Note: the PDK is modified. The flow below ran on IHP SG13G2 with a modified .lib file, in which the cells' delays, pin capacitances and power were randomly rescaled. The results are therefore not those of the original IHP SG13G2. The other PDK files (.lef, .gds, wire RC) are unchanged.

$ cat src/rtl/regs_dir_readback.sv
// Readback of the dir/OE control register bank: synchronises the asynchronous cfg_in bits, keeps a
// skew-filtered shadow copy, flags per-register changes and serves a request/ack read port.
module regs_dir_readback #(
   parameter int unsigned SYNC_STAGES = 2,
   parameter int unsigned NUM_REGS    = 4
) (
   input  logic                  CLK,
   input  logic                  CLR,
   input  logic [NUM_REGS*8-1:0] cfg_in,
   input  logic                  rd_req,
   input  logic [1:0]            rd_addr,
   input  logic                  rd_ack,
   output logic [7:0]            rd_data,
   output logic                  rd_valid,
   output logic                  rd_busy,
   output logic [NUM_REGS-1:0]   chg_flags,
   input  logic [NUM_REGS-1:0]   irq_en,
   output logic                  irq
);

   typedef enum logic [1:0] {
      IDLE,
      LOAD,
      VALID
   } state_t;

   state_t                state;
   logic [1:0]            addr;
   logic [NUM_REGS*8-1:0] sync_q [SYNC_STAGES];
   logic [NUM_REGS*8-1:0] s_q;
   logic [NUM_REGS*8-1:0] s_d;
   logic [7:0]            shadow [NUM_REGS];
   logic [NUM_REGS-1:0]   load_v;
   logic [NUM_REGS-1:0]   flags_nxt;

   assign s_q = sync_q[SYNC_STAGES-1];

   always_ff @(posedge CLK or posedge CLR) begin
      if (CLR) begin
         for (int unsigned i = 0; i < SYNC_STAGES; i++) sync_q[i] <= '0;
         s_d <= '0;
      end else begin
         sync_q[0] <= cfg_in;
         for (int unsigned i = 1; i < SYNC_STAGES; i++) sync_q[i] <= sync_q[i-1];
         s_d <= s_q;
      end
   end

   // A byte is accepted only once it has matched across two consecutive synchronised samples.
   always_comb begin
      load_v = '0;
      for (int unsigned i = 0; i < NUM_REGS; i++) begin
         load_v[i] = (s_q[i*8 +: 8] == s_d[i*8 +: 8]) && (s_q[i*8 +: 8] != shadow[i]);
      end
   end

   always_ff @(posedge CLK or posedge CLR) begin
      if (CLR) begin
         for (int unsigned i = 0; i < NUM_REGS; i++) shadow[i] <= '0;
      end else begin
         for (int unsigned i = 0; i < NUM_REGS; i++) begin
            if (load_v[i]) shadow[i] <= s_q[i*8 +: 8];
         end
      end
   end

   // Clear-on-read is applied first so a simultaneous shadow update keeps the flag set.
   always_comb begin
      flags_nxt = chg_flags;
      if (state == LOAD) flags_nxt[addr] = 1'b0;
      flags_nxt = flags_nxt | load_v;
   end

   always_ff @(posedge CLK or posedge CLR) begin
      if (CLR) begin
         state     <= IDLE;
         addr      <= '0;
         rd_data   <= '0;
         rd_valid  <= 1'b0;
         rd_busy   <= 1'b0;
         chg_flags <= '0;
         irq       <= 1'b0;
      end else begin
         chg_flags <= flags_nxt;
         irq       <= |(chg_flags & irq_en);
         unique case (state)
            IDLE: begin
               if (rd_req) begin
                  addr    <= rd_addr;
                  rd_busy <= 1'b1;
                  state   <= LOAD;
               end
            end
            LOAD: begin
               rd_data  <= shadow[addr];
               rd_valid <= 1'b1;
               state    <= VALID;
            end
            VALID: begin
               if (rd_ack) begin
                  rd_valid <= 1'b0;
                  rd_busy  <= 1'b0;
                  state    <= IDLE;
               end
            end
            default: state <= IDLE;
         endcase
      end
   end

endmodule

$ cat config.mk
export PLATFORM = ihp-sg13g2
export DESIGN_NAME = regs_dir_readback
export DESIGN_NICKNAME = d
export VERILOG_FILES = /design/src/rtl/regs_dir_readback.sv
export SDC_FILE = /design/constraint.sdc
export NUM_CORES = 1
export LEC_CHECK = 0
export BUFFER_PORTS_ARGS = -buffer_cell sg13g2_buf_2
export CAP_MARGIN = 20
export CORE_ASPECT_RATIO = 1.4
export CORE_UTILIZATION = 55
export CTS_BUF_LIST = sg13g2_buf_4 sg13g2_buf_8
export DETAILED_ROUTE_END_ITERATION = 10
export GPL_TIMING_DRIVEN = 0
export LIB_FILES = /design/modified/sg13g2_stdcell_typ_1p20V_25C.lib
export PLACE_DENSITY = 0.79
export SETUP_SLACK_MARGIN = 0.2
export SYNTH_ARGS = -nofsm -noshare
export SYNTH_HDL_FRONTEND = slang
export SYNTH_SLANG_ARGS = --single-unit
$ cat constraint.sdc
create_clock -name CLK -period 2.45 [get_ports CLK]
set_input_delay 0.3675 -clock CLK [delete_from_list [all_inputs] [get_ports CLK]]
set_output_delay 0.3675 -clock CLK [all_outputs]
set_load 0.01 [all_outputs]
$ cat ihp-sg13g2_excerpts/config.mk
# From ihp-sg13g2/config.mk (excerpt)
# A value set with ?= is a default, which the design's own settings replace.
export DONT_USE_CELLS += \
sg13g2_lgcp_1 \
sg13g2_sighold \
sg13g2_slgcp_1 \
sg13g2_dfrbp_2
export IO_PLACER_V ?= Metal2
export IO_PLACER_H ?= Metal3
export CORE_MARGIN ?= 17.5
export PLACE_DENSITY ?= 0.65
export MIN_ROUTING_LAYER    ?= Metal2
export MAX_ROUTING_LAYER    ?= Metal5
$ cat ihp-sg13g2_excerpts/tech.lef
# From ihp-sg13g2/lef/sg13g2_tech.lef (excerpt)
LAYER Metal2
  TYPE ROUTING ;
  DIRECTION VERTICAL ;
  PITCH 0.48 ;
  WIDTH 0.20 ;
END Metal2
LAYER Metal3
  TYPE ROUTING ;
  DIRECTION HORIZONTAL ;
  PITCH 0.42 ;
  WIDTH 0.20 ;
END Metal3
LAYER Metal4
  TYPE ROUTING ;
  DIRECTION VERTICAL ;
  PITCH 0.48 ;
  WIDTH 0.20 ;
END Metal4
LAYER Metal5
  TYPE ROUTING ;
  DIRECTION HORIZONTAL ;
  PITCH 0.42 ;
  WIDTH 0.20 ;
END Metal5
# From ihp-sg13g2/lef/sg13g2_stdcell.lef (excerpt)
SITE CoreSite
  CLASS CORE ;
  SIZE 0.48 BY 3.78 ;
END CoreSite
$ cat ihp-sg13g2_excerpts/setRC.tcl
# From ihp-sg13g2/setRC.tcl (excerpt)
# Resistance in kohm and capacitance in pF, per um of wire. Final timing uses extracted values instead.
set_layer_rc -layer Metal2 -resistance 2.53519E-03 -capacitance 1.69121E-04
set_layer_rc -layer Metal3 -resistance 1.54329E-03 -capacitance 1.82832E-04
set_layer_rc -layer Metal4 -resistance 6.31424E-04 -capacitance 1.66454E-04
set_layer_rc -layer Metal5 -resistance 6.84051E-04 -capacitance 8.57431E-05
set_wire_rc -signal -resistance 2.07259E-03 -capacitance 1.73072E-04
set_wire_rc -clock -resistance 2.48603E-03 -capacitance 1.44812E-04
$ cat ihp-sg13g2_excerpts/modified/cells.lib
/* modified .lib: these are not the original PDK's values */
/* An excerpt, not the whole library; the values are the modified ones that the flow read. Cells:
   for some kinds of gate, the type with the most total area after synthesis of the first run. Some
   cells of the worst setup path after layout of the first run are included. Delay tables are given
   for some arcs of that path, cut to the rows and columns near its slews and loads. Of an arc's
   conditions, only those that set its delay on the path are kept. Further tables are examples, with
   their first few index points only. Other cells, attributes and tables are omitted. */
/* /design/modified/sg13g2_stdcell_typ_1p20V_25C.lib (modified) */
library (sg13g2_stdcell_typ_1p20V_25C) {
  delay_model : table_lookup;
  capacitive_load_unit (1,pf);
  leakage_power_unit : "1pW";
  time_unit : "1ns";
  voltage_unit : "1V";
  nom_voltage : 1.2;
  power_lut_template (POWER_7x7ds1) {
    variable_1 : input_transition_time;
    variable_2 : total_output_net_capacitance;
  }
  lu_table_template (TIMING_DELAY_7x7ds1) {
    variable_1 : input_net_transition;
    variable_2 : total_output_net_capacitance;
  }
  power_lut_template (passive_POWER_7x1ds1) {
    variable_1 : input_transition_time;
  }
  cell (sg13g2_a22oi_1) {
    area : 10.8486;
    cell_leakage_power : 106.926;
    pin (Y) {
      direction : "output";
      function : "!((A1*A2)+(B1*B2))";
      timing () {
        related_pin : "A1";
        timing_sense : negative_unate;
        timing_type : combinational;
        cell_rise (TIMING_DELAY_7x7ds1) {
          index_1 ("0.0186, 0.0966, 0.174");
          index_2 ("0.001, 0.0234, 0.039");
          values ( \
            "0.0405565, 0.139162, 0.206806", \
            "0.061521, 0.164142, 0.232065", \
            "0.0739879, 0.184934, 0.253465" \
          );
        }
      }
    }
    pin (A1) {
      direction : "input";
      capacitance : 0.00279325;
    }
    pin (A2) {
      direction : "input";
      capacitance : 0.00278612;
    }
    pin (B1) {
      direction : "input";
      capacitance : 0.00273408;
    }
    pin (B2) {
      direction : "input";
      capacitance : 0.00271385;
    }
  }
  cell (sg13g2_and3_1) {
    area : 12.7008;
    cell_leakage_power : 87.9972;
    pin (X) {
      direction : "output";
      function : "(A*B*C)";
      timing () {
        related_pin : "A";
        timing_sense : positive_unate;
        timing_type : combinational;
        cell_rise (TIMING_DELAY_7x7ds1) {
          index_1 ("0.0186, 0.0966");
          index_2 ("0.001, 0.0234");
          values ( \
            "0.0728193, 0.134061", \
            "0.098577, 0.160233" \
          );
        }
      }
    }
    pin (A) {
      direction : "input";
      capacitance : 0.00230751;
    }
    pin (B) {
      direction : "input";
      capacitance : 0.00228811;
    }
    pin (C) {
      direction : "input";
      capacitance : 0.00229546;
    }
  }
  cell (sg13g2_buf_1) {
    area : 7.2576;
    pin (X) {
      direction : "output";
      function : "A";
      timing () {
        related_pin : "A";
        timing_sense : positive_unate;
        timing_type : combinational;
        cell_rise (TIMING_DELAY_7x7ds1) {
          index_1 ("0.0186, 0.0966");
          index_2 ("0.0234, 0.039, 0.0648, 0.108");
          values ( \
            "0.0668827, 0.0921568, 0.133875, 0.203562", \
            "0.0865522, 0.111867, 0.15352, 0.223314" \
          );
        }
      }
    }
    pin (A) {
      direction : "input";
      capacitance : 0.00185598;
    }
  }
  cell (sg13g2_buf_8) {
    area : 23.5872;
    cell_leakage_power : 401.76;
    pin (X) {
      direction : "output";
      function : "A";
    }
    pin (A) {
      direction : "input";
      capacitance : 0.00702394;
    }
  }
  cell (sg13g2_dfrbpq_1) {
    area : 48.9888;
    cell_leakage_power : 245.048;
    pin (Q) {
      direction : "output";
      function : "IQ";
      timing () {
        related_pin : "CLK";
        timing_sense : non_unate;
        timing_type : rising_edge;
        cell_rise (TIMING_DELAY_7x7ds1) {
          index_1 ("0.0186, 0.0966");
          index_2 ("0.001, 0.0234");
          values ( \
            "0.15006, 0.212694", \
            "0.186128, 0.249314" \
          );
        }
      }
    }
    pin (CLK) {
      direction : "input";
      capacitance : 0.00216035;
      internal_power () {
        rise_power (passive_POWER_7x1ds1) {
          index_1 ("0.0186, 0.0966, 0.174");
          values ( \
            "0.0167911, 0.016204, 0.0162441" \
          );
        }
      }
    }
    pin (D) {
      direction : "input";
      capacitance : 0.0011073;
    }
    pin (RESET_B) {
      direction : "input";
      capacitance : 0.00396759;
    }
    ff (IQ,IQN) {
      clear : "RESET_B'";
      clocked_on : "CLK";
      next_state : "D";
    }
  }
  cell (sg13g2_inv_1) {
    area : 5.4432;
    cell_leakage_power : 40.9521;
    pin (Y) {
      direction : "output";
      function : "!(A)";
      timing () {
        related_pin : "A";
        timing_sense : negative_unate;
        timing_type : combinational;
        cell_rise (TIMING_DELAY_7x7ds1) {
          index_1 ("0.0186, 0.0966");
          index_2 ("0.001, 0.0234");
          values ( \
            "0.0178913, 0.0738603", \
            "0.0346551, 0.11082" \
          );
        }
      }
    }
    pin (A) {
      direction : "input";
      capacitance : 0.00266673;
    }
  }
  cell (sg13g2_mux2_1) {
    area : 18.144;
    cell_leakage_power : 182.291;
    pin (X) {
      direction : "output";
      function : "(!S*A0)+(S*A1)";
      timing () {
        related_pin : "S";
        timing_sense : negative_unate;
        timing_type : combinational;
        when : "(A0 * !A1)";
        cell_fall (TIMING_DELAY_7x7ds1) {
          index_1 ("0.0966, 0.174, 0.3294");
          index_2 ("0.001, 0.0234, 0.039");
          values ( \
            "0.106635, 0.147558, 0.170033", \
            "0.119825, 0.160675, 0.183242", \
            "0.138745, 0.179653, 0.202158" \
          );
        }
      }
      internal_power () {
        related_pin : "S";
        rise_power (POWER_7x7ds1) {
          index_1 ("0.0186, 0.0966");
          index_2 ("0.001, 0.0234, 0.039");
          values ( \
            "0.00989368, 0.0103085, 0.0103385", \
            "0.00979412, 0.0101879, 0.0102516" \
          );
        }
      }
    }
    pin (A0) {
      direction : "input";
      capacitance : 0.00289177;
    }
    pin (A1) {
      direction : "input";
      capacitance : 0.00299999;
    }
    pin (S) {
      direction : "input";
      capacitance : 0.00525232;
    }
  }
  cell (sg13g2_nand4_1) {
    area : 10.8864;
    cell_leakage_power : 59.5217;
    pin (Y) {
      direction : "output";
      function : "!(A*B*C*D)";
      timing () {
        related_pin : "D";
        timing_sense : negative_unate;
        timing_type : combinational;
        cell_fall (TIMING_DELAY_7x7ds1) {
          index_1 ("0.0186, 0.0966");
          index_2 ("0.001, 0.0234");
          values ( \
            "0.0738311, 0.232192", \
            "0.0968267, 0.258087" \
          );
        }
      }
    }
    pin (A) {
      direction : "input";
      capacitance : 0.00221069;
    }
    pin (B) {
      direction : "input";
      capacitance : 0.00231796;
    }
    pin (C) {
      direction : "input";
      capacitance : 0.00233238;
    }
    pin (D) {
      direction : "input";
      capacitance : 0.00230949;
    }
  }
  cell (sg13g2_nor3_2) {
    area : 16.3296;
    pin (Y) {
      direction : "output";
      function : "!(A+B+C)";
      timing () {
        related_pin : "B";
        timing_sense : negative_unate;
        timing_type : combinational;
        cell_rise (TIMING_DELAY_7x7ds1) {
          index_1 ("0.0186, 0.0966, 0.174");
          index_2 ("0.001, 0.0468");
          values ( \
            "0.0368776, 0.153555", \
            "0.0508689, 0.170138", \
            "0.0591688, 0.185065" \
          );
        }
      }
    }
    pin (A) {
      direction : "input";
      capacitance : 0.00506853;
    }
    pin (B) {
      direction : "input";
      capacitance : 0.00506158;
    }
    pin (C) {
      direction : "input";
      capacitance : 0.00490323;
    }
  }
  cell (sg13g2_nor4_2) {
    area : 21.7728;
    cell_leakage_power : 129.698;
    pin (Y) {
      direction : "output";
      function : "!(A+B+C+D)";
    }
    pin (A) {
      direction : "input";
      capacitance : 0.00506781;
    }
    pin (B) {
      direction : "input";
      capacitance : 0.0050311;
    }
    pin (C) {
      direction : "input";
      capacitance : 0.00499141;
    }
    pin (D) {
      direction : "input";
      capacitance : 0.00486989;
    }
  }
  cell (sg13g2_o21ai_1) {
    area : 9.072;
    cell_leakage_power : 46.8568;
    pin (Y) {
      direction : "output";
      function : "!((A1+A2)*B1)";
      timing () {
        related_pin : "A1";
        timing_sense : negative_unate;
        timing_type : combinational;
        cell_rise (TIMING_DELAY_7x7ds1) {
          index_1 ("0.0186, 0.0966, 0.174");
          index_2 ("0.001, 0.0234");
          values ( \
            "0.0387681, 0.129704", \
            "0.055302, 0.148499", \
            "0.0660527, 0.164584" \
          );
        }
      }
    }
    pin (A1) {
      direction : "input";
      capacitance : 0.00340527;
    }
    pin (A2) {
      direction : "input";
      capacitance : 0.00337401;
    }
    pin (B1) {
      direction : "input";
      capacitance : 0.00324173;
    }
  }
  cell (sg13g2_xnor2_1) {
    area : 14.5152;
    cell_leakage_power : 112.965;
    pin (Y) {
      direction : "output";
      function : "!(A^B)";
      timing () {
        related_pin : "A";
        timing_sense : non_unate;
        timing_type : combinational;
        cell_rise (TIMING_DELAY_7x7ds1) {
          index_1 ("0.0186, 0.0966");
          index_2 ("0.001, 0.0234");
          values ( \
            "0.0364454, 0.124898", \
            "0.0548983, 0.146451" \
          );
        }
      }
      internal_power () {
        related_pin : "B";
        rise_power (POWER_7x7ds1) {
          index_1 ("0.0186, 0.0966, 0.174");
          index_2 ("0.001, 0.0234, 0.039");
          values ( \
            "0.0130456, 0.0129914, 0.0126955", \
            "0.0124927, 0.0127512, 0.0126884", \
            "0.0125018, 0.0127741, 0.0126839" \
          );
        }
      }
    }
    pin (A) {
      direction : "input";
      capacitance : 0.00601532;
    }
    pin (B) {
      direction : "input";
      capacitance : 0.00544449;
    }
  }
}
Results with the modified .lib:
**Yosys cells after proc, flatten, opt, wreduce, memory -nomap -nowiden**

Index checks and enable logic that the tools add are counted.

- Input port bits: 42
- Register bits after elaboration: 147
- Output and inout port bits: 15

- Bitwise operators: 5
- Equality and inequality tests: 12
- Multiplexer cells: 13
- Order comparisons: 3
- Reductions and logical operators: 13

Operators by type and width:

| operator | count |
|---|---|
| equality test 8 bit | 4 |
| inequality test 8 bit | 4 |
| binary-select mux 8 bit (select 2 bit) | 1 |
| two-way mux 8 bit | 2 |
| AND 4 bit | 2 |
| one-hot mux 2 bit (3 select lines) | 1 |
| AND reduction 2 bit | 3 |
| logical AND 1 bit | 5 |
| two-way mux 2 bit | 2 |
| two-way mux 4 bit | 1 |
| inequality test 2 bit (second input constant) | 2 |
| inverter 4 bit | 1 |
| bitwise OR 4 bit | 1 |
| one-hot mux 1 bit (2 select lines) | 2 |
| nonzero test 2 bit | 2 |
| OR reduction 4 bit | 1 |
| greater-or-equal comparator 3 bit (second input constant) | 1 |
| less-than comparator 2 x 3 -> 1 bit (second input constant) | 1 |
| two-way mux 1 bit | 3 |
| inverter 2 -> 3 bit | 1 |
| AND reduction 3 bit | 1 |
| demux 1 bit (select 2 bit) | 1 |
| equality test 2 x 1 -> 1 bit (second input constant) | 1 |
| equality test 2 bit (second input constant) | 1 |
| other kinds (2) | 2 |

**Logic depth before layout (Yosys ltp)**

Gate-level depths: netlist of the first run.

- Word-level depth: 8
- Gate-level depth with buffers: 6
- Mapped depth without buffers: 5

**Least setup slack after synthesis of the first run**

Ideal clock, no wire load.

- Kind: input -> register
- Start: input port rd_req
- End: register addr[1]
- Stages: 2
- Setup slack: 1.765 ns
- Arrival time: 0.572 ns
- Setup time: 0.113 ns
- Cells stage by stage: and3_1 -> mux2_1

- Longest elaborated chain between the ends: 1

RTL lines:

| item | line | source |
|---|---|---|
| from (decl) | 10 | `input logic rd_req,` |
| AND reduction 2 bit (no line) | -- |  |
| to (signal assigned) | 89 | `addr <= rd_addr;` |
| to (decl) | 28 | `logic [1:0] addr;` |

Every way passes these cells.
A chain may end at the register's enable or synchronous reset.

**Final worst setup path of the first run**

- Start: register sync_q, in the netlist s_q[24]
- End: register shadow[5] (netlist name)

- Longest elaborated chain between the ends: 2
- Elaborated cells on any way between the ends: 3

RTL lines:

| item | line | source |
|---|---|---|
| from (decl) | 29 | `logic [NUM_REGS*8-1:0] sync_q [SYNC_STAGES];` |
| equality test 8 bit / inequality test 8 bit (equally long branches) | 53 | `load_v[i] = (s_q[i*8 +: 8] == s_d[i*8 +: 8]) && (s_q[i*8 +: 8] != shadow[i]);` |
| logical AND 1 bit * | 53 |  |
| to (signal, indexed assignment) | 62 | `if (load_v[i]) shadow[i] <= s_q[i*8 +: 8];` |
| to (decl) | 32 | `logic [7:0] shadow [NUM_REGS];` |

Every way passes the cells marked *; elsewhere a longest branch is shown, timed or not.

**Cells and area after synthesis of the first run, for the excerpt's cell types**

Cells by type:

| cell type | count | total area (um^2) |
|---|---|---|
| dfrbpq_1 | 147 | 7201.4 |
| mux2_1 | 41 | 743.9 |
| xnor2_1 | 32 | 464.5 |
| nor4_2 | 8 | 174.2 |
| nand4_1 | 8 | 87.1 |
| o21ai_1 | 6 | 54.4 |
| buf_8 | 2 | 47.2 |
| inv_1 | 6 | 32.7 |
| nor3_2 | 2 | 32.7 |
| a22oi_1 | 3 | 32.5 |
| and3_1 | 1 | 12.7 |
| buf_1 | 1 | 7.3 |
| other types (10) | 63 | 985.2 |
| all cells | 320 | 9875.7 |

**Worst setup path after layout of the first run, arc by arc**

Loads are pin plus wire capacitance. Wire resistance can move a delay away from a plain table lookup.

- Kind: register -> register
- Launch clock arrival: 0.1462 ns

Arc by arc:

| cell type | pins | edge in and out | input wire delay (ns) | input transition (ns) | fanout | output load (pF) | cell delay (ns) |
|---|---|---|---|---|---|---|---|
| dfrbpq_1 | CLK to Q | rise to rise | 0.0000 | 0.0128 | 4 | 0.0224 | 0.2070 |
| xnor2_1 | A to Y | rise to rise | 0.0002 | 0.0940 | 1 | 0.0120 | 0.0990 |
| nand4_1 | D to Y | rise to fall | 0.0002 | 0.0852 | 1 | 0.0075 | 0.1400 |
| nor3_2 | B to Y | fall to rise | 0.0001 | 0.1043 | 1 | 0.0078 | 0.0694 |
| buf_8 | A to X | rise to rise | 0.0000 | 0.0535 | 2 | 0.0201 | 0.0465 |
| buf_1 | A to X | rise to rise | 0.0003 | 0.0144 | 8 | 0.0596 | 0.1239 |
| mux2_1 | S to X | rise to fall | 0.0006 | 0.1432 | 1 | 0.0060 | 0.1237 |

- Arrival time: 0.9572 ns
- Data required time: 2.4847 ns
- Setup slack: 1.5275 ns

Results with the modified .lib:
==> results.sh, run 1 <==
export IMPL_htreeDepth=5
export IMPL_hold_viol_final=0
export IMPL_synth_top_cell_by_area="dfrbpq_1"
export IMPL_core_sq_um=17480
export IMPL_cts_tree="built"
export IMPL_max_stage_delay_ps=210
export IMPL_violations="fanout limit"
export IMPL_ys_ff_latch=147
export IMPL_rows=41
export IMPL_worst_setup_path_start_kind="register"
export IMPL_syn_instance_count=320
export IMPL_drv_max_cap_violation_count=0
export IMPL_preCtsSetupSlack_ps=1438
export IMPL_power_density_nw_per_um2=771.8
export IMPL_grt_first_pass_wirelength_um=20940
export IMPL_crit_required_ps=2480
export IMPL_grt_busiest_layer="Metal2"
export IMPL_cts_repair_resized=0
export IMPL_yosys_area_top_type_share=0.7292
export IMPL_track_usage=0.06665
export IMPL_drt_wl_total_um=13460
export IMPL_ys_seq_area_frac=0.7292
export IMPL_synthTopCellsByCount="dfrbpq_1 (147), mux2_1 (41), xnor2_1 (32), xor2_1 (32)"
export IMPL_clk_latency_ps=150
export IMPL_final_setup_viol_count=0
export IMPL_synth_area_leaders="dfrbpq_1 (73%), mux2_1 (7.5%), xnor2_1 (4.7%)"
export IMPL_slew_viol_final=0
export IMPL_finalCriticalPeriod_ps=922.5
export IMPL_clock_root_buffer="buf_8"
export IMPL_syn_to_final_growth_pct=20.08
export IMPL_syn_area_per_cell_sq_um=30.86
export IMPL_syn_area_sq_um=9876
export IMPL_antenna_found_initial=0
export IMPL_grtUsagemetal2=0.1844
export IMPL_drc_errors=0
export IMPL_irDropWorstVdd_uv=8180
export IMPL_critPathArrivalTime_ps=960
export IMPL_grtUsagemetal3=0.09310
export IMPL_grtUsagemetal4=0
export IMPL_synth_xor_area_share=0.09407
export IMPL_cp_num_buf_inv=2
export IMPL_grt_pass1_vias=3047
export IMPL_fanout_violations=1
export IMPL_grt_overflow_total=0
export IMPL_via_per_inst=6.040
export IMPL_synth_nets=362
export IMPL_crit_chain="xnor2_1 -> nand4_1 -> nor3_2 -> buf_8 -> buf_1 -> mux2_1"
export IMPL_rsz0062_at_grt="false"
export IMPL_synth_most_common_cell="dfrbpq_1"
export IMPL_path_clk_slew_ps=10
export IMPL_synthSimpleGateAreaFrac=0.04409
export IMPL_setup_slack_ps=1527
export IMPL_place_hpwl_um=9840
export IMPL_critPathSlowestCell="dfrbpq_1"
export IMPL_start_util=0.5649
export IMPL_routabilityCongestion=0.5034
export IMPL_numCtsBuffers=49
export IMPL_regArea_sq_um=7201
export IMPL_die_w_um=148.3
export IMPL_synth_mux_area_fraction=0.1062
export IMPL_status="complete, but fails checks"
export IMPL_dieHeight_um=193.6
export IMPL_multi_input_area_sq_um=2535
export IMPL_clock_sinks=147
export IMPL_synthDistinctLibCells=22
export IMPL_taps=0
export IMPL_synth_comb_area_leader="multiplexers"
export IMPL_fin_skew_ps=4.581
export IMPL_dieArea_sq_um=28690
export IMPL_tightest_slew_ps=201.8
export IMPL_cts_buffer_depth=3
export IMPL_fillers=721
export IMPL_drive_above_1_share=0.2585
export IMPL_final_period_utilization=0.3765
export IMPL_cp_max_fo=8
export IMPL_ios=57
export IMPL_synth_flop_cell="dfrbpq_1"
export IMPL_vias=2851
export IMPL_relSlewSlack=0.9195
export IMPL_min_path_type="reg -> reg"
export IMPL_nNetsFinal=503
export IMPL_tns_ps=0
export IMPL_io_buffers=56
export IMPL_routedWlPerCell_um=28.51
export IMPL_grt_max_degree=17
export IMPL_critPathCaptureType="register"
export IMPL_diodes=0
export IMPL_synth_warnings=1
export IMPL_postCtsSetupBuffers=0
export IMPL_drtAntennaViolNets=0
export IMPL_cts_hold_buf=0
export IMPL_cp_top_family="simple AND/OR/NAND/NOR gates"
export IMPL_synth_compound_area_frac=0.01230
export IMPL_fmax_ghz=1.084
export IMPL_drt_iter0_drc=103
export IMPL_crit_type="reg -> reg"
export IMPL_leakage_nw=235.9
export IMPL_drt_first_pass_iters=5
==> power by group <==
group	internal [W]	switching, W
clock	0.00240	0.000624
sequential	0.00534	0.000124
combinational	0.000449	0.000208
==> worst paths after layout <==
path                             from          to  slack (ps)  depth (start not counted)
setup / recovery              s_q[24]   shadow[5]        1530                          6
hold / removal             sync_q[48]     s_q[16]         180                          0
setup reg to reg              s_q[24]   shadow[5]        1530                          6
hold reg to reg            sync_q[48]     s_q[16]         180                          0
max in group asynchronous         CLR  shadow[16]        1620                          6
min in group asynchronous         CLR  sync_q[46]         540                          4
==> cells in the final DEF (no fill, tap or decap) <==
| cell | count |
|---|---|
| a21oi_1 | 1 |
| xnor2_1 | 32 |
| a22oi_1 | 3 |
| inv_1 | 18 |
| buf_8 | 51 |
| mux2_1 | 41 |
| nor2_1 | 3 |
| buf_2 | 57 |
| mux4_1 | 8 |
| nand4_1 | 8 |
| nor3_2 | 2 |
| and3_1 | 1 |
| o21ai_1 | 6 |
| dfrbpq_1 | 147 |
| nand2_1 | 6 |
| buf_1 | 35 |
| nand3_1 | 5 |
| xor2_1 | 32 |
| buf_4 | 3 |
| a21o_1 | 2 |
| inv_2 | 1 |
| nand2b_1 | 2 |
| nor4_2 | 8 |
==> worst reg2reg max path, stage delays in order (launching register included) <==
cell      delay, ps
dfrbpq_1        210
xnor2_1         100
nand4_1         140
nor3_2           70
buf_8            50
buf_1           120
mux2_1          120
==> metrics by stage <==
step,instance area [sq um],total power (W),hold slack (ps),util,instances
global placement,10390,0.006106,175.1,0.5941,376
CTS,11860,0.009187,179.0,0.6784,472
floorplan,9878,0.005933,175.0,-,320
global route,11860,0.009351,179.9,0.6784,472
detailed placement,10630,0.006147,175.7,0.6082,410
finish,11860,0.009153,178.3,0.6784,472
==> cell families (layout without fill, tap and decap cells) <==
kind of cell              Yosys count  count (layout)
DFF                               147             147
xor gates and xnor gates           64              64
muxes                              49              49
and+or+nand+nor                    35              35
buffers and inverters              13             165
AOI/OAI and AO/OA                  12              12
==> layer usage <==
layer	up-vias	wire length [um]	share of wire
Metal5	-	0	0
Metal4	0	102	0.0076
Metal3	29	5226	0.39
Metal2	1275	8125	0.60
Metal1	1547	-	-
==> cell type report <==
type                       instances  share of cell area
buffer                             7            0.009027
clock inverter                    13            0.005967
multi-input combinational        160              0.2137
sequential                       147              0.6073
inverter                           6            0.002907
timing repair buffer              90             0.06365
clock buffer                      49             0.09746
==> registers in the layout, summed over array words and instances, names as in the netlist <==
signal,count
shadow,32
sync_q,32
addr,2
rd_valid,1
chg_flags,4
rd_data,8
state,2
rd_busy,1
s_q,32
s_d,32
irq,1
Note: power is estimated with default switching activity, not from simulation.
==> inputs of run 2 (changes only) <==
--- a/config.mk
+++ b/config.mk
@@ -5,10 +5,11 @@
 export SDC_FILE = /design/constraint.sdc
 export NUM_CORES = 1
 export LEC_CHECK = 0
+export ABC_AREA = 1
 export BUFFER_PORTS_ARGS = -buffer_cell sg13g2_buf_2
 export CAP_MARGIN = 20
 export CORE_ASPECT_RATIO = 1.4
-export CORE_UTILIZATION = 55
+export CORE_UTILIZATION = 53
 export CTS_BUF_LIST = sg13g2_buf_4 sg13g2_buf_8
 export DETAILED_ROUTE_END_ITERATION = 10
 export GPL_TIMING_DRIVEN = 0
==> constraint.sdc (replaced) <==
create_clock -name CLK -period 0.8 [get_ports CLK]
set_input_delay 0.12 -clock CLK [delete_from_list [all_inputs] [get_ports CLK]]
set_output_delay 0.12 -clock CLK [all_outputs]
set_load 0.01 [all_outputs]
Results with the modified .lib:
==> run 2 against run 1 <==
The flow still finishes with violations (fanout limit). Flip-flop and latch count stayed put. Critical path depth is 5 higher. Area after synthesis is 8.2% higher. Die area is 9.7% higher. Worst hold slack worse by 150 ps. Count of clock-buffer cells in the layout stayed put.
==> results.sh, run 2 <==
export IMPL_crit_chain="buf_8 -> xor2_1 -> nor2_1 -> nand2_2 -> nor2_1 -> buf_4 -> buf_8 -> nor2_2 -> buf_2 -> nor2b_1 -> nor2_1"
export IMPL_synthTopCellsByCount="dfrbpq_1 (147), nor2_1 (115), inv_1 (48)"
export IMPL_cp_num_buf_inv=4
export IMPL_cts_buffer_depth=3
export IMPL_drt_wl_total_um=21330
export IMPL_dieHeight_um=203.0
export IMPL_drt_iter0_drc=333
export IMPL_drtAntennaViolNets=0
export IMPL_layout_common_cells="dfrbpq_1 (113), buf_2 (87), nor2_1 (86), buf_8 (68), buf_1 (60)"
export IMPL_cp_max_fo=4
export IMPL_final_period_utilization=0.9687
export IMPL_dieArea_sq_um=31470
export IMPL_fanout_violations=1
export IMPL_irDropWorstVdd_uv=37430
export IMPL_grt_overflow_total=0
export IMPL_fmax_ghz=1.290
export IMPL_yosys_area_top_type_share=0.6737
export IMPL_drc_errors=0
export IMPL_cp_top_family="simple AND/OR/NAND/NOR gates"
export IMPL_tns_ps=0
export IMPL_crit_top_cell="nor2_1"
export IMPL_rows=44
export IMPL_clk_latency_ps=150
export IMPL_track_usage=0.08440
export IMPL_min_path_type="in -> reg"
export IMPL_start_util=0.5377
export IMPL_synth_most_common_cell="dfrbpq_1"
export IMPL_cts_tree="built"
export IMPL_rsz0062_at_grt="true"
export IMPL_drive_above_1_share=0.3963
export IMPL_critPathSlowestCell="dfrbpq_2"
export IMPL_path_clk_slew_ps=20
export IMPL_syn_instance_count=536
export IMPL_max_stage_delay_ps=180
export IMPL_synth_area_leaders="dfrbpq_1 (67%), nor2_1 (7.8%), xor2_1 (3.8%)"
export IMPL_slew_viol_final=0
export IMPL_synthDistinctLibCells=21
export IMPL_via_per_inst=5.992
export IMPL_metal4WireLength_um=1684
export IMPL_htreeDepth=5
export IMPL_ios=57
export IMPL_syn_area_sq_um=10690
export IMPL_diodes=0
export IMPL_hold_viol_final=0
export IMPL_fin_skew_ps=4.120
export IMPL_crit_type="reg -> reg"
export IMPL_grt_max_degree=17
export IMPL_routabilityCongestion=0.4977
export IMPL_syn_area_per_cell_sq_um=19.94
export IMPL_routedWlPerCell_um=27.99
export IMPL_critPathCaptureType="register"
export IMPL_antenna_found_initial=0
export IMPL_relSlewSlack=0.9536
export IMPL_violations="fanout limit"
export IMPL_layout_commonest_cell="dfrbpq_1"
export IMPL_ys_seq_area_frac=0.6737
export IMPL_final_setup_viol_count=0
export IMPL_leakage_nw=262.7
export IMPL_power_density_nw_per_um2=2097
export IMPL_clock_root_buffer="buf_8"
export IMPL_die_w_um=155.0
export IMPL_status="complete, but fails checks"
export IMPL_taps=0
export IMPL_syn_to_final_growth_pct=32.83
export IMPL_drv_max_cap_violation_count=0
export IMPL_grt_first_pass_wirelength_um=30160
export IMPL_wl_metal3_um=7437
export IMPL_core_sq_um=19880
export IMPL_clock_sinks=147
export IMPL_grt_pass1_vias=4451
export IMPL_finalCriticalPeriod_ps=775.0
export IMPL_worst_setup_path_start_kind="register"
export IMPL_vias=4566
export IMPL_io_buffers=56
export IMPL_drt_first_pass_iters=4
export IMPL_fillers=755
export IMPL_synth_flop_cell="dfrbpq_1"
export IMPL_nNetsFinal=792
export IMPL_synth_nets=578
export IMPL_wirelength_metal2_um=12200
export IMPL_ys_ff_latch=147
export IMPL_crit_required_ps=840
export IMPL_place_hpwl_um=12080
export IMPL_final_util=0.7142
export IMPL_synth_warnings=1
export IMPL_synth_top_cell_by_area="dfrbpq_1"
export IMPL_critPathArrivalTime_ps=820
export IMPL_tightest_slew_ps=116.4
export IMPL_numCtsBuffers=49
[run 2: where the power goes]
part | switching [W] | internal (W) | total (W)
clock | 0.00199 | 0.00737 | 0.00936
sequential | 0.000421 | 0.0169 | 0.0173
combinational | 0.00140 | 0.00173 | 0.00314
[run 2: what timing repair did]
| action | CTS | global route |
|---|---|---|
| pin swaps | 38 | 39 |
| gates resized for setup | 85 | 89 |
| setup buffers | 44 | 25 |
| hold buffers | 0 | 0 |
| endpoints found under the setup margin | 61 | 75 |
[run 2: layer usage]
| metal | track usage | part of all wire |
|---|---|---|
| Metal2 | 0.2338 | 0.57 |
| Metal3 | 0.1098 | 0.35 |
| Metal4 | 0.008240 | 0.079 |
| Metal5 | 0 | 0 |
[run 2: logic make-up after synthesis]
kind of cell / share of synthesized area
simple gates: 0.1854
flops: 0.6737
buf+inv: 0.04753
xor+xnor: 0.06926
compound gates: 0.02410
[run 2: cell type report]
class                           count  area (sq um)  area share
Buffer                             14         230.4     0.01623
Clock buffer                       49          1156     0.08141
Clock inverter                     14         76.20    0.005367
Inverter                           52         321.1     0.02262
Multi-Input combinational cell    323          3364      0.2369
Sequential cell                   147          7263      0.5116
Timing Repair Buffer              163          1787      0.1259
[run 2: path summary, 6_finish.rpt]
path	slack [ps]	depth (start not counted)	from	to
worst min register to register	180	0	sync_q[35]	s_q[3]
max in group asynchronous	240	7	CLR	s_q[19]
worst max register to register	30	11	s_q[21]	shadow[13]
worst max-delay path	30	11	s_q[21]	shadow[13]
worst min-delay path	30	1	cfg_in[4]	sync_q[36]
min in group asynchronous	290	4	CLR	shadow[9]
[run 2: through the flow]
stage / std cells / power, W / hold slack (ps) / setup slack [ps] / area, sq um
floorplan: 536 / 0.01856 / 150.9 / 199.4 / 10750
global placement: 592 / 0.01928 / 175.4 / 112.0 / 11250
detailed placement: 630 / 0.01951 / 175.6 / -49.13 / 11530
CTS: 737 / 0.02912 / 22.75 / 79.92 / 13530
global route: 762 / 0.03047 / 13.67 / 4.593 / 14200
finish: 762 / 0.02977 / 33.16 / 25.05 / 14200
==> inputs of run 3 (changes only) <==
--- a/config.mk
+++ b/config.mk
@@ -9,12 +9,12 @@
 export BUFFER_PORTS_ARGS = -buffer_cell sg13g2_buf_2
 export CAP_MARGIN = 20
 export CORE_ASPECT_RATIO = 1.4
-export CORE_UTILIZATION = 53
+export CORE_UTILIZATION = 55
 export CTS_BUF_LIST = sg13g2_buf_4 sg13g2_buf_8
 export DETAILED_ROUTE_END_ITERATION = 10
 export GPL_TIMING_DRIVEN = 0
 export LIB_FILES = /design/modified/sg13g2_stdcell_typ_1p20V_25C.lib
-export PLACE_DENSITY = 0.79
+export PLACE_DENSITY = 0.78
 export SETUP_SLACK_MARGIN = 0.2
 export SYNTH_ARGS = -nofsm -noshare
 export SYNTH_HDL_FRONTEND = slang
==> constraint.sdc (replaced) <==
create_clock -name CLK -period 0.9 [get_ports CLK]
set_input_delay 0.135 -clock CLK [delete_from_list [all_inputs] [get_ports CLK]]
set_output_delay 0.135 -clock CLK [all_outputs]
set_load 0.01 [all_outputs]
Results with the modified .lib:
==> run 3 against run 2 <==
The flow still finishes with violations (fanout limit). Highest routed layer is now Metal5. Design area is 1.0% lower. Combinational power is 23% lower. Utilization is 2.4 points higher. Register-to-register slack better by 98 ps. Global-route usage is 0.20 points higher.
==> results.sh, run 3 (same netlist as run 2, synthesis figures left out) <==
export IMPL_cts_buffer_depth=3
export IMPL_setup_slack_ps=122.6
export IMPL_clk_latency_ps=150
export IMPL_critPathCaptureType="register"
export IMPL_core_sq_um=19040
export IMPL_syn_to_final_growth_pct=31.51
export IMPL_path_clk_slew_ps=10
export IMPL_violations="fanout limit"
export IMPL_crit_required_ps=940
export IMPL_critPathArrivalTime_ps=820
export IMPL_internal_power_w=0.02281
export IMPL_final_setup_viol_count=0
export IMPL_irDropWorstVdd_uv=20110
export IMPL_slew_viol_final=0
export IMPL_status="complete, but fails checks"
export IMPL_place_area_sq_um=11500
export IMPL_die_w_um=152.8
export IMPL_drv_max_cap_violation_count=0
export IMPL_layout_commonest_cell="dfrbpq_1"
export IMPL_wl_metal3_um=7096
export IMPL_hold_viol_final=0
export IMPL_io_buffers=56
export IMPL_power_density_nw_per_um2=1854
export IMPL_layout_cells_non_filler=769
export IMPL_tightest_slew_ps=131.3
export IMPL_fin_skew_ps=4.056
export IMPL_place_hpwl_um=12250
export IMPL_vias=4502
export IMPL_place_inst=632
export IMPL_cp_max_fo=4
export IMPL_clkPwrFrac=0.319
export IMPL_drive_above_1_share=0.3472
export IMPL_grt_pass1_vias=4484
export IMPL_power_switching_w=0.003248
export IMPL_worst_setup_path_start_kind="register"
export IMPL_switching_share=0.1246
export IMPL_antenna_found_initial=0
export IMPL_track_usage=0.08637
export IMPL_cts_tree="built"
export IMPL_rsz0062_at_grt="true"
export IMPL_grt_max_degree=17
export IMPL_routabilityCongestion=0.5041
export IMPL_via_per_inst=5.854
export IMPL_clock_sinks=147
export IMPL_dieArea_sq_um=30560
export IMPL_metal4WireLength_um=1339
export IMPL_finalCriticalPeriod_ps=777.4
export IMPL_fmax_ghz=1.286
export IMPL_min_path_type="in -> reg"
export IMPL_dieHeight_um=199.9
export IMPL_drtAntennaViolNets=0
export IMPL_final_period_utilization=0.8637
export IMPL_leakage_nw=235.6
export IMPL_diodes=0
export IMPL_drc_errors=0
export IMPL_numCtsBuffers=49
export IMPL_preCtsSetupSlack_ps=69.22
export IMPL_htreeDepth=5
export IMPL_drt_iter0_drc=393
export IMPL_drt_wl_total_um=19870
export IMPL_tns_ps=0
export IMPL_fanout_violations=1
export IMPL_taps=0
export IMPL_ios=57
export IMPL_layout_common_cells="dfrbpq_1 (114), nor2_1 (91), buf_2 (82), buf_1 (78), buf_8 (63)"
export IMPL_relSlewSlack=0.9476
export IMPL_pwr_share_comb=0.093
export IMPL_grt_overflow_total=0
export IMPL_routedWlPerCell_um=25.84
export IMPL_grt_first_pass_wirelength_um=29770
export IMPL_clock_root_buffer="buf_8"
export IMPL_rows=43
export IMPL_nNetsFinal=800
export IMPL_start_util=0.5615
export IMPL_seqPwrFrac=0.588
export IMPL_drt_first_pass_iters=5
export IMPL_crit_type="reg -> reg"
export IMPL_wirelength_metal2_um=11430
export IMPL_fin_area_sq_um=14060
-- run 3: critical path, stage by stage, from the launching register on --
cell	delay, ps
dfrbpq_2	180
buf_2	50
buf_8	40
xor2_1	90
nor2_1	30
nand2_1	30
nor2_1	20
buf_4	40
buf_16	40
buf_8	40
nor3_1	80
nor2_2	30
-- run 3: timing repair --
| item | CTS | global route |
|---|---|---|
| endpoints found under the setup margin | 36 | 44 |
| hold buffers | 0 | 0 |
| setup buffers | 66 | 9 |
| resized for setup | 92 | 62 |
| pin swaps | 27 | 29 |
-- run 3: through the flow --
step / utilization / hold slack (ps) / power [W]
2_1_floorplan: - / 165.9 / 0.01645
3_3_place_gp: 0.5888 / 175.3 / 0.01709
3_5_place_dp: 0.6041 / 175.7 / 0.01731
4_1_cts: 0.7181 / 33.89 / 0.02583
5_1_grt: 0.7384 / 25.72 / 0.02668
6_report: 0.7384 / 46.96 / 0.02606
-- run 3: power by group through the flow --
stage / Sequential [W] / Clock [W] / Combinational, W
global route: 0.0154 / 0.00866 / 0.00265
detailed placement: 0.0153 / 0 / 0.00201
finish: 0.0153 / 0.00831 / 0.00243
global placement: 0.0153 / 0 / 0.00183
floorplan: 0.0152 / 0 / 0.00121
CTS: 0.0153 / 0.00834 / 0.00220
-- run 3: cell type report --
cell class / count / area [sq um]
clock inverter: 13 / 70.76
inverter: 52 / 312.1
clock buffer: 49 / 1156
timing repair buffer: 171 / 1802
sequential: 147 / 7261
fill: 728 / 4981
multi-input combinational: 323 / 3241
buffer: 14 / 214.1
-- run 3: path summary, 6_finish.rpt --
kind / end / slack (ps) / start / cells after the start
max in group asynchronous: s_q[9] / 350 / CLR / 6
min reg2reg: s_q[8] / 180 / sync_q[40] / 0
min in group asynchronous: sync_q[55] / 250 / CLR / 3
max reg2reg: shadow[8] / 120 / s_q[21] / 11
min: sync_q[49] / 50 / cfg_in[17] / 1
max: shadow[8] / 120 / s_q[21] / 11
-- run 3: per-layer routing --
layer	vias up	track usage	share of wire
Metal5	-	0	0.00050
Metal4	4	0.002288	0.067
Metal3	198	0.1157	0.36
Metal2	2042	0.2453	0.57
Metal1	2258	-	-
